### config.mk
export PLATFORM = asap7
export DESIGN_NAME = boot_load_sequencer
export DESIGN_NICKNAME = d
export VERILOG_FILES = /design/src/rtl/pf_ctrl_pkg.sv /design/src/rtl/boot_load_sequencer_flush_counter.sv /design/src/rtl/boot_load_sequencer.sv
export SDC_FILE = /design/constraint.sdc
export NUM_CORES = 1
export LEC_CHECK = 0
export BUFFER_PORTS_ARGS = -buffer_cell BUFx2_ASAP7_75t_R
export CAP_MARGIN = 40
export CORE_UTILIZATION = 49
export CORNER = TC
export CTS_CLUSTER_DIAMETER = 30
export DETAILED_ROUTE_END_ITERATION = 7
export PLACE_DENSITY = 0.79
export SLEW_MARGIN = 20
export SYNTH_ARGS = -nofsm -noshare
export SYNTH_HDL_FRONTEND = slang
export SYNTH_SLANG_ARGS = --single-unit
### constraint.sdc
# times in ps, capacitances in fF
create_clock -name Clk -period 210 [get_ports Clk]
set_input_delay 31.5 -clock Clk [delete_from_list [all_inputs] [get_ports Clk]]
set_output_delay 31.5 -clock Clk [all_outputs]
set_load 10 [all_outputs]
### src/rtl/pf_ctrl_pkg.sv
// ---------------------------------------------------------------------------
// pf_ctrl_pkg
// Shared definitions for the pipeline power-up / reload control blocks.
//   ST_IDLE/ST_LOAD/ST_FLUSH/ST_RUN : 2-bit state encodings, visible on the
//                                     sequencer's state output
//   WORD_BYTES                      : bytes per instruction word; a loaded
//                                     image must be a whole number of words
//   state_t                         : enum view of the same encodings
//   last_of_word()                  : true when the byte about to be accepted
//                                     completes a word
// ---------------------------------------------------------------------------
package pf_ctrl_pkg;

  localparam logic [1:0] ST_IDLE  = 2'b00;
  localparam logic [1:0] ST_LOAD  = 2'b01;
  localparam logic [1:0] ST_FLUSH = 2'b10;
  localparam logic [1:0] ST_RUN   = 2'b11;

  localparam int WORD_BYTES = 4;

  typedef enum logic [1:0] {
    S_IDLE  = ST_IDLE,
    S_LOAD  = ST_LOAD,
    S_FLUSH = ST_FLUSH,
    S_RUN   = ST_RUN
  } state_t;

  // (count + 1) % WORD_BYTES == 0, evaluated on the low bits of the count of
  // bytes accepted so far. WORD_BYTES is a power of two, so two bits suffice.
  function automatic logic last_of_word(input logic [1:0] count_lsb);
    return count_lsb == 2'(WORD_BYTES - 1);
  endfunction

endpackage

### src/rtl/boot_load_sequencer_flush_counter.sv
// ---------------------------------------------------------------------------
// flush_counter
// Down-counter that measures a fixed window of FLUSH_CYCLES clock cycles,
// reusable for flush or stall windows.
//   clk   in  : clock, rising edge
//   rst_n in  : synchronous reset, active-low; count returns to 0
//   load  in  : start a window (count <= FLUSH_CYCLES-1)
//   en    in  : count down while the window is open
//   zero  out : count is 0; the current cycle is the last of the window
// With load on the entry edge and en held, zero is first seen FLUSH_CYCLES-1
// cycles later, so the owner spends exactly FLUSH_CYCLES cycles in the window.
// ---------------------------------------------------------------------------
module flush_counter #(
  parameter int FLUSH_CYCLES = 3
) (
  input  logic clk,
  input  logic rst_n,
  input  logic load,
  input  logic en,
  output logic zero
);

  localparam int CW = (FLUSH_CYCLES > 1) ? $clog2(FLUSH_CYCLES) : 1;

  logic [CW-1:0] cnt;

  always_ff @(posedge clk) begin
    if (!rst_n) begin
      cnt <= '0;
    end else if (load) begin
      cnt <= CW'(FLUSH_CYCLES - 1);
    end else if (en && (cnt != '0)) begin
      cnt <= cnt - CW'(1);
    end
  end

  assign zero = (cnt == '0);

endmodule

### src/rtl/boot_load_sequencer.sv
// ---------------------------------------------------------------------------
// boot_load_sequencer
// Power-up / reload controller for the 5-stage pipeline. Holds the pipeline
// in reset while a byte image streams in over valid/ready, writes every byte
// to InstructionMemory and DataMemory at the same address, keeps the pipeline
// in reset for a flush window after the load, then releases it to RUN.
//   Clk        in  : clock, rising edge
//   R          in  : synchronous reset, active-low
//   start      in  : begin a (re)load; honoured in IDLE (incl. error) and RUN
//   byte_in    in  : image byte
//   byte_valid in  : byte_in valid
//   byte_last  in  : final byte of the image
//   byte_ready out : byte accepted this cycle (pure decode of LOAD)
//   mem_we     out : registered write strobe, one cycle after a transfer
//   mem_addr   out : registered write byte address
//   mem_wdata  out : registered write data
//   pipe_reset out : registered active-high pipeline reset
//   pipe_le    out : registered IF/ID load enable, 1 only in RUN
//   state      out : 00 IDLE, 01 LOAD, 10 FLUSH, 11 RUN
//   err        out : sticky overflow / misaligned-length flag
//   byte_count out : bytes accepted in the current load
// ---------------------------------------------------------------------------
module boot_load_sequencer
  import pf_ctrl_pkg::*;
#(
  parameter int ADDR_W       = 8,
  parameter int MEM_BYTES    = 256,
  parameter int FLUSH_CYCLES = 3
) (
  input  logic              Clk,
  input  logic              R,
  input  logic              start,
  input  logic [7:0]        byte_in,
  input  logic              byte_valid,
  input  logic              byte_last,
  output logic              byte_ready,
  output logic              mem_we,
  output logic [ADDR_W-1:0] mem_addr,
  output logic [7:0]        mem_wdata,
  output logic              pipe_reset,
  output logic              pipe_le,
  output logic [1:0]        state,
  output logic              err,
  output logic [ADDR_W:0]   byte_count
);

  state_t            st, st_nxt;
  logic [ADDR_W-1:0] wr_addr;
  logic              xfer;
  logic              clr_load;
  logic              err_set;
  logic              fc_load;
  logic              fc_zero;

  assign byte_ready = (st == S_LOAD);
  assign xfer       = byte_valid & byte_ready;
  assign state      = st;

  flush_counter #(
    .FLUSH_CYCLES (FLUSH_CYCLES)
  ) u_flush_counter (
    .clk   (Clk),
    .rst_n (R),
    .load  (fc_load),
    .en    (st == S_FLUSH),
    .zero  (fc_zero)
  );

  // Next-state decode. A last byte on the top address is a normal end of
  // image, so byte_last is tested before the overflow address.
  always_comb begin
    st_nxt   = st;
    clr_load = 1'b0;
    err_set  = 1'b0;
    fc_load  = 1'b0;
    case (st)
      S_IDLE, S_RUN: begin
        if (start) begin
          st_nxt   = S_LOAD;
          clr_load = 1'b1;
        end
      end
      S_LOAD: begin
        if (xfer) begin
          if (byte_last) begin
            if (last_of_word(byte_count[1:0])) begin
              st_nxt  = S_FLUSH;
              fc_load = 1'b1;
            end else begin
              st_nxt  = S_IDLE;
              err_set = 1'b1;
            end
          end else if (wr_addr == ADDR_W'(MEM_BYTES - 1)) begin
            st_nxt  = S_IDLE;
            err_set = 1'b1;
          end
        end
      end
      S_FLUSH: begin
        if (fc_zero) begin
          st_nxt = S_RUN;
        end
      end
      default: st_nxt = S_IDLE;
    endcase
  end

  // pipe_reset/pipe_le are decoded from the next state so they change on the
  // same edge as state itself.
  always_ff @(posedge Clk) begin
    if (!R) begin
      st         <= S_IDLE;
      mem_we     <= 1'b0;
      mem_addr   <= '0;
      mem_wdata  <= '0;
      wr_addr    <= '0;
      byte_count <= '0;
      err        <= 1'b0;
      pipe_reset <= 1'b1;
      pipe_le    <= 1'b0;
    end else begin
      st         <= st_nxt;
      pipe_reset <= (st_nxt != S_RUN);
      pipe_le    <= (st_nxt == S_RUN);
      mem_we     <= xfer;
      if (xfer) begin
        mem_addr  <= wr_addr;
        mem_wdata <= byte_in;
      end
      if (clr_load) begin
        wr_addr    <= '0;
        byte_count <= '0;
        err        <= 1'b0;
      end else if (xfer) begin
        wr_addr    <= wr_addr + ADDR_W'(1);
        byte_count <= byte_count + (ADDR_W + 1)'(1);
      end
      if (err_set) begin
        err <= 1'b1;
      end
    end
  end

endmodule
After elaboration in Yosys (flattened, before gate mapping)
Index checks and enable logic that the tools add are counted.
{"block": "classes", "add_sub_neg": 3, "n_mul": 0, "n_div": 0, "order_cmp": 0, "eq_ne": 7, "shift": 0, "muxes": 22, "bitwise": 2, "n_reduce_logical": 9}
{"cell": "2-bit 2-to-1 mux", "count": 8}
{"cell": "1-bit 2-to-1 mux", "count": 13}
{"cell": "9-bit by 1-bit adder with 9-bit output, second input constant", "count": 1}
{"cell": "8-bit by 1-bit adder with 8-bit output, second input constant", "count": 1}
{"cell": "2-bit == test, second input constant", "count": 4}
{"cell": "8-bit == test, second input constant", "count": 1}
{"cell": "2-bit one-hot mux with 3 select lines", "count": 1}
{"cell": "2-bit nonzero test", "count": 3}
{"cell": "2-bit OR reduction", "count": 3}
{"cell": "2-bit zero test", "count": 2}
{"cell": "2-bit by 1-bit == test with 1-bit output, second input constant", "count": 1}
{"cell": "2-bit inequality test, second input constant", "count": 1}
{"cell": "2-bit by 1-bit subtractor with 2-bit output, second input constant", "count": 1}
{"cell": "1-bit AND", "count": 1}
{"cell": "1-bit logical AND", "count": 1}
{"cell": "1-bit inverter", "count": 1}
{"block": "word_totals", "ff_bits": 41, "latch_bits": 0, "ram_bits": 0, "rom_bits": 0, "input_bits": 13, "out_inout_bits": 32, "elab_cells": 54, "n_memories": 0}

Longest topological paths before layout
Gate-level depths: netlist of run 1.
{"block": "depth", "ltp_word": 6, "ltp_mapped": 6, "ltp_nobuf": 4}

By module
Synthesis of run 1 repeated with hierarchy kept, for this count alone.
{"block": "unflattened", "cells_unflattened": 202, "hier_area_um2": 26.842}
{"module": "boot_load_sequencer", "instances": 1, "cells_each": 192, "area_each_um2": 25.559, "seq_area_each_um2": 11.372}
{"module": "flush_counter", "instances": 1, "cells_each": 10, "area_each_um2": 1.283, "seq_area_each_um2": 0.583}

Least setup slack after synthesis of run 1
Ideal clock, no wire load.
{"block": "synth_path", "path_kind": "reg-to-reg", "from": "reg wr_addr[0]", "to": "reg wr_addr[7]", "setup_ps": 20.2, "arrival_ps": 214.9, "required_ps": 189.8, "path_slack_ps": -25.1, "path_stages_with_launch": 5, "path_buffers": 0, "synth_period_minus_slack_ps": 235.1, "path_cell_list": "DFFHQNx1 OR5x1 OR4x1 OAI21x1 OA211x2"}
{"block": "synth_between", "elab_chain_cells": 1}
{"item": "start: declaration", "line": "boot_load_sequencer.sv:48", "rtl": "logic [ADDR_W-1:0] wr_addr;"}
{"item": "start signal: assignment", "line": "boot_load_sequencer.sv:135", "rtl": "wr_addr <= wr_addr + ADDR_W'(1);"}
{"item": "8-bit by 1-bit adder with 8-bit output", "line": "boot_load_sequencer.sv:135"}
No other way between the ends.
A chain may end at the register's enable or synchronous reset.

Worst setup path in the final report of run 1
{"block": "layout_path", "from": "reg st[0] (netlist: state[0])", "to": "reg wr_addr[3]"}
{"block": "layout_between", "elab_chain_cells": 4, "elab_cells_between_ends": 7, "cone_classes": "eq/ne: 2; mux: 1; bitwise: 1; reduce/logical: 3"}
{"item": "start: declaration", "line": "boot_load_sequencer.sv:47", "rtl": "state_t st, st_nxt;"}
{"item": "start signal: assignment", "line": "boot_load_sequencer.sv:122", "rtl": "st <= st_nxt;"}
{"item": "2-bit == test / 2-bit zero test (equally long branches)", "line": "boot_load_sequencer.sv:76", "rtl": "case (st)"}
{"item": "2-bit OR reduction", "line": "boot_load_sequencer.sv:76"}
{"item": "1-bit 2-to-1 mux", "line": "boot_load_sequencer.sv:76"}
{"item": "2-bit OR reduction (no source line)"}
Several ways; a longest one is shown, not always the timed one.

==> out/metrics.cfg, run 1 <==
[pwr]
pwr_density_cell_nw_per_um2=13000
peakVddDrop_v=0.00415
power.total_uw=469
p_leak_uw=0.0395

[logic_synthesis]
synthFlopType=DFFHQNx1
async_reset_ff_frac=0
syn_area_per_cell_sq_um=0.132
synth-seq-area-share=0.469
synth_top_area_frac=0.469
synth.largest_area_cell=DFFHQNx1
synth.most_common_cell=DFFHQNx1
netlist_area_sq_um=25.5
yosys-top-cells-area=DFFHQNx1 (47%), OA211x2 (8.7%), INVx1 (6.0%)
syn-num-nets=206
synth.ff_latch_count=41
synth.cells.most_frequent=DFFHQNx1 (41), INVx1 (35), OA211x2 (19)
ys_types=26
synthCells=193
synth_warnings=1

[cells_and_area]
synthToLayoutAreaGrowth_pct=41.1
design_area_sq_um=35.9
register_area_sq_um=12.0
insertedDiodeCount=0
fill_cells=251
multi_input_area_sq_um=11.3
final_nets=293
drive_above_1_share=0.523

[placement]
place_congestion=0.493
io_buffers=44
dp_hpwl_um=352
placed_cell_area_sq_um=32.0

[setup_path]
max_stage_delay_ps=66
arrival_ps=276
reg2reg_depth=5
worst_path_max_delay_cell=DFFHQNx1
r2r-start=state[0]
critPathLaunchType=flip-flop
crit_top_cell=BUFx6f
critPathMaxFanout=5
path_cells=BUFx6f > BUFx6f > OR5x1 > XOR2x2 > AND2x2
required_ps=254
r2r_slack_ps=-23
crit_type=flip-flop to flip-flop
critPathCaptureType=flip-flop
r2r_end=wr_addr[3]

[sta]
worstMarginPinSlew_ps=60.8
rsz0062_at_grt=yes
fin_ws_ps=-22.7
slew_headroom=0.810
slew_viol_final=0
hold_viol_final=0
layout_min_cycle_time_ps=233
fin_crit_sh=1.11
timing.fmax_mhz=4300
setup_viol=44
skew_ps=5.19

[routing]
wl_m4_um=34
drt-m2-wl_um=192
via_count=1939
dr_wl_m3_um=262
drt_wl_total_um=511
postRouteAntennaNets=0
wl_per_cell_um=1.53
dr.pass1.iters=3
drt-initial-drc-count=52
vias_per_cell=5.82
post-route-drc-count=0

[cts]
cts_made_buffers=5
hold_buffers=0
clk_pin_slew_ps=38
numClockSinks=41
h-tree-depth=2
cts_buffer_depth=2
clk_latency_ps=54
cts_tree=built
cts_root_buffer=BUFx2

[min_path]
min_from=R
hold_end=u_flush_counter.cnt[1]
hold_path_depth=3
min_path_type=input pin to flip-flop

[global_route]
grt_pass1_wl_um=780
grt_max_degree=19
grt_pass1_vias=1851
overflow=0
track_usage=0.0693

[die]
dieArea_sq_um=84.8
ios=45
die_w_um=9.21
start_util=0.505
dieHeight_um=9.21
num_rows=26
coreArea_sq_um=50.4

[flow_run]
maxCapViolCount=0

[run_status]
status=complete, but fails checks
failed_checks=negative setup slack

-- registers in the layout (all words and copies together) (netlist names) --
register / cells
byte_count: 9
err: 1
mem_addr: 8
mem_wdata: 8
mem_we: 1
pipe_le: 1
pipe_reset: 1
state: 2
u_flush_counter.cnt: 2
wr_addr: 8
-- worst max-delay path by stage --
stage / from / endpoint / depth (start not counted)
final: state[0] / wr_addr[3] / 5
after global routing: state[0] / byte_ready / 5
after CTS: state[0] / wr_addr[3] / 5
after detailed placement: state[0] / byte_count[8] / 4
after global placement: state[0] / byte_count[8] / 4
after floorplan: wr_addr[0] / wr_addr[7] / 4
-- cells in the final DEF, fill, tap and decap left out, drive strengths merged --
cell type  count
AND2           6
AND3           9
AO21           4
AO32           1
AOI21          5
BUF           98
DFFHQN        41
INV           37
NAND2         15
NOR2           3
OA211         19
OA22           1
OAI21         11
OR2            4
OR3           12
OR4            8
OR5            2
XNOR2          4
XOR2           1
-- stage by stage --
step,hold slack [ps],std cells,worst slack (ps),util,setup TNS [ps]
6_report,5.26,333,-22.7,0.713,-465
5_1_grt,1.58,333,-27.2,0.713,-701
4_1_cts,3.48,322,-21.8,0.679,-286
3_5_place_dp,57.4,306,-5.92,0.634,-28.3
3_3_place_gp,57.7,306,-3.27,0.634,-13.8
2_1_floorplan,37.6,193,-25.1,-,-84.7
-- layer usage --
metal  part of all wire  vias up  GRT usage
M7                    0        -          0
M6                    0        0          0
M5                0.041        0     0.0268
M4                0.067       28     0.0295
M3                 0.51       86      0.135
M2                 0.38     1016      0.147
M1                    -      809          -
-- power by group --
group | internal [uW] | switching (uW) | total (uW)
Combinational | 44.9 | 65.4 | 110
Sequential | 241 | 2.75 | 243
Clock | 39.6 | 75.3 | 115
-- repair_timing --
action                     CTS  global route
pin swaps                    6             6
setup endpoints to repair   25            51
cloned                       0             3
setup buffers                8             8
resized for setup           32            23
-- final cells by class --
type                            instances  area share
Inverter                               36      0.0487
Clock buffer                            7      0.0154
Timing Repair Buffer                   91       0.245
Clock inverter                          1     0.00203
Sequential cell                        41       0.333
Multi-Input combinational cell        105       0.314
Tap cell                               52      0.0422
-- logic make-up (layout without fill, tap and decap cells) --
| family | after synthesis | count (layout) | synth area share |
|---|---|---|---|
| and+or+nand+nor | 59 | 59 | 0.215 |
| buffers and inverters | 47 | 135 | 0.0990 |
| AOI/OAI and AO/OA | 41 | 41 | 0.184 |
| DFF | 41 | 41 | 0.469 |
| xor gates and xnor gates | 5 | 5 | 0.0321 |
-- worst max-delay path, delay by kind of cell, from the launching register on --
family                    cells  cell delay, ps
and+or+nand+nor               2              71
DFF                           1              66
buffers and inverters         2              48
xor gates and xnor gates      1              38
(Power assumes the default switching activity.)
==> inputs of run 2 (changes only) <==
- CORE_ASPECT_RATIO: default -> 0.7
==> out/metrics.cfg, run 2 (synthesis gave the netlist of run 1 again) <==
[run_status]
status=complete, but fails checks
failed_checks=negative setup slack

[global_route]
grt_pass1_vias=1838
track_usage=0.0729
grt_pass1_wl_um=800
grt_max_degree=19
overflow=0

[routing]
drt-initial-drc-count=32
drt_wl_total_um=501
wl_per_cell_um=1.55
via_count=1954
dr.pass1.iters=3
post-route-drc-count=0
vias_per_cell=6.05
postRouteAntennaNets=0

[die]
num_rows=22
coreArea_sq_um=51.0
die_w_um=10.6
dieArea_sq_um=85.3
ios=45
start_util=0.499
dieHeight_um=8.03

[cells_and_area]
synthToLayoutAreaGrowth_pct=40.1
drive_above_1_share=0.505
largest_register_ffs=9
register_area_sq_um=12.0
multi_input_area_sq_um=11.1
final_nets=291
final_common_cell=BUFx2
insertedDiodeCount=0
layout_common_cells=BUFx2 (42), DFFHQNx1 (40), BUFx3 (33), INVx1 (32), OA211x2 (19)
fill_cells=269
instances_no_fill=323
largest-register=byte_count

[cts]
cts_made_buffers=5
h-tree-depth=2
cts_tree=built
numClockSinks=41
cts_root_buffer=BUFx2
hold_buffers=0
cts_buffer_depth=2
clk_pin_slew_ps=39
clk_latency_ps=55

[placement]
place_inst=298
dp_hpwl_um=343
place_congestion=0.505
io_buffers=44

[sta]
slew_viol_final=0
layout_min_cycle_time_ps=239
slew_headroom=0.840
rsz0062_at_grt=yes
skew_ps=4.98
hold_viol_final=0
worstMarginPinSlew_ps=51.3
fin_ws_ps=-28.7
fin_crit_sh=1.14
setup_viol=42
timing.fmax_mhz=4190
holdWs_ps=2.58

[pwr]
p_leak_uw=0.0394
pwr_density_cell_nw_per_um2=14400
peakVddDrop_v=0.00678

[setup_path]
critPathMaxFanout=4
path_cells=BUFx6f > BUFx12f > INVx8 > NAND2x2 > INVx2 > BUFx6f
required_ps=179
crit_type=flip-flop to output pin
critPathLaunchType=flip-flop
crit_top_cell=BUFx6f
worst_path_max_delay_cell=DFFHQNx1
critPathCaptureType=output pin
max_stage_delay_ps=64
arrival_ps=207

[min_path]
min_path_type=input pin to flip-flop

[flow_run]
maxCapViolCount=0

[run 2: changes by cell type in the layout (fill, tap and decap cells not counted), moves of 2 or more]
cell | previous run | this run
NAND2x1 | 11 | 13
NAND2x2 | 4 | 2
BUFx3 | 30 | 33
INVx1 | 29 | 32
BUFx6f | 20 | 17
BUFx2 | 44 | 42
BUFx4f | 3 | 1
INVx2 | 5 | 2
[run 2: area by class of cell]
cell class / count / share of cell area
Sequential cell: 41 / 0.336
Multi-Input combinational cell: 105 / 0.311
Timing Repair Buffer: 89 / 0.241
Inverter: 36 / 0.0486
Tap cell: 44 / 0.0360
Clock buffer: 7 / 0.0257
Clock inverter: 1 / 0.00204
[run 2: per-layer routing]
metal  global-route usage  vias up  share of wire  wire length, um
M2                  0.160     1014           0.38              192
M3                  0.139      106           0.47              233
M4                 0.0335       29           0.11               54
M7                      0        -              0                0
M1                      -      805              -                -
M5                 0.0261        0          0.038               19
M6                      0        0              0                0
[run 2: worst paths after layout]
kind / cells past startpoint / from / to / slack (ps)
worst max-delay path: 6 / state[0] / byte_ready / -29
worst min-delay path: 3 / R / u_flush_counter.cnt[1] / 3
worst max register to register: 5 / state[0] / wr_addr[3] / -27
worst min register to register: 2 / err / err / 65
[run 2: what timing repair did]
action,in CTS,in global routing
gates cloned,2,0
pin swaps,6,12
setup buffers,10,5
endpoints found under the setup margin,28,48
resized for setup,36,10
[run 2: critical path: cells and delay by family, from the launching register on]
family	cells	cell delay, ps
buffers and inverters	5	75
and+or+nand+nor	1	10
DFF	1	64
[run 2: report_power, final]
part / total (uW) / internal (uW) / leakage [uW] / switching, uW
Sequential: 243 / 241 / 0.00911 / 2.68
Clock: 162 / 82.0 / 0.00127 / 80.0
Combinational: 109 / 44.2 / 0.0291 / 64.8
[run 2: through the flow]
stage                     setup slack, ps  utilization  cell area (sq um)  power (uW)  TNS [ps]
after floorplan                     -25.1            -               25.6         324     -84.7
after global placement              -3.62        0.622               31.7         348     -14.3
after detailed placement            -3.99        0.622               31.7         348     -14.7
after CTS                           -28.3        0.684               34.9         513      -441
after global routing                -35.8        0.700               35.7         525      -664
final                               -28.7        0.700               35.7         514      -488
==> inputs of run 3 (changes only) <==
- CELL_PAD_IN_SITES_DETAIL_PLACEMENT: default -> 0
- CELL_PAD_IN_SITES_GLOBAL_PLACEMENT: default -> 1
- CORE_UTILIZATION: 49 -> 38
- GPL_TIMING_DRIVEN: default -> 0
- PLACE_DENSITY: 0.79 -> 0.82
==> out/metrics.cfg, run 3 (synthesis gave the netlist of run 1 again) <==
[sta]
worstMarginPinSlew_ps=52.2
hold_viol_final=0
layout_min_cycle_time_ps=238
skew_ps=4.81
slew_viol_final=0
rsz0062_at_grt=yes
fin_ws_ps=-28.4
slew_headroom=0.837
timing.fmax_mhz=4190
setup_viol=41
fin_crit_sh=1.14

[placement]
io_buffers=44
dp_hpwl_um=353
placed_cell_area_sq_um=30.2
place_congestion=0.520
place_inst=287

[setup_path]
r2r-start=state[0]
critPathCaptureType=flip-flop
r2r_slack_ps=-28
required_ps=253
critPathLaunchType=flip-flop
crit_type=flip-flop to flip-flop
arrival_ps=281
reg2reg_depth=5
critPathMaxFanout=9
r2r_end=wr_addr[3]

[pwr]
peakVddDrop_v=0.00326
power.total_uw=461
pwr_density_cell_nw_per_um2=13000
p_leak_uw=0.0391

[cts]
hold_buffers=0
cts_root_buffer=BUFx2
cts_buffer_depth=2
cts_tree=built
h-tree-depth=2
clk_pin_slew_ps=36
clk_latency_ps=54
cts_made_buffers=5
numClockSinks=41

[die]
dieHeight_um=8.85
start_util=0.388
die_w_um=11.8
num_rows=25
coreArea_sq_um=65.6
ios=45
dieArea_sq_um=104

[routing]
drt_wl_total_um=507
post-route-drc-count=0
vias_per_cell=6.07
via_count=1979
wl_per_cell_um=1.56
dr_wl_m3_um=222
dr.pass1.iters=3
drt-initial-drc-count=35
wl_m4_um=50
dr.max_layer_used=M5
postRouteAntennaNets=0
drt-m2-wl_um=218

[min_path]
hold_path_depth=2
hold_end=mem_we
min_path_type=input pin to flip-flop
min_from=R

[global_route]
overflow=0
track_usage=0.0595
grt_max_degree=12
grt_pass1_wl_um=791
grt_pass1_vias=1805

[cells_and_area]
instances_no_fill=326
final_common_cell=BUFx2
synthToLayoutAreaGrowth_pct=39.5
utilization=0.542
layout_common_cells=BUFx2 (44), DFFHQNx1 (41), INVx1 (31), BUFx3 (27), OA211x2 (19)
drive_above_1_share=0.500
design_area_sq_um=35.5
largest_register_ffs=9
insertedDiodeCount=0
largest-register=byte_count
final_nets=289

[run_status]
status=complete, but fails checks
failed_checks=negative setup slack

[flow_run]
maxCapViolCount=0

## run 3: critical path: stages (launching register included)
cell and delay, ps:
DFFHQNx1 68, BUFx6f 28, BUFx6f 22, OR5x1 50
XOR2x2 38, AND2x2 19
## run 3: per-layer routing
layer  vias to the layer above  track usage
M1                         801            -
M3                         100        0.105
M7                           -            0
M4                          25       0.0261
M6                           0            0
M2                        1053        0.140
M5                           0       0.0200
## run 3: timing repair
item | CTS | global route
endpoints found under the setup margin | 39 | 51
resized for setup | 32 | 24
setup buffers | 17 | 14
cloned | 0 | 1
pin swaps | 11 | 22
## run 3: cell type report
cell class | count | area (sq um)
flip-flops and latches | 41 | 12.0
multi-input cells | 105 | 11.1
fillers | 367 | 30.1
well taps | 50 | 1.46
plain buffers | 11 | 1.49
inverters | 36 | 1.74
repair buffers | 76 | 7.23
clock buffers | 7 | 0.554
## run 3: per-stage QoR
stage / hold slack, ps / setup slack, ps / setup TNS, ps
3_5_place_dp: 57.6 / -35.6 / -496
2_1_floorplan: 37.6 / -25.1 / -84.7
6_report: 6.62 / -28.4 / -434
4_1_cts: 5.83 / -30.1 / -490
3_3_place_gp: 57.1 / -35.6 / -426
5_1_grt: 1.80 / -32.1 / -679
## run 3: how the worst max path moves through the flow
stage	cells past startpoint	slack [ps]	endpoint	from
detailed placement	4	-36	wr_addr[7]	wr_addr[0]
finish	5	-28	wr_addr[3]	state[0]
floorplan	4	-25	wr_addr[7]	wr_addr[0]
CTS	4	-30	byte_count[8]	state[0]
global route	5	-32	byte_ready	state[0]
global placement	4	-36	wr_addr[7]	wr_addr[0]
## run 3: report_power, final
group,internal [uW],switching (uW),leakage (uW)
Clock,37.6,71.7,0.000546
Combinational,43.6,64.3,0.0295
Sequential,241,3.00,0.00906
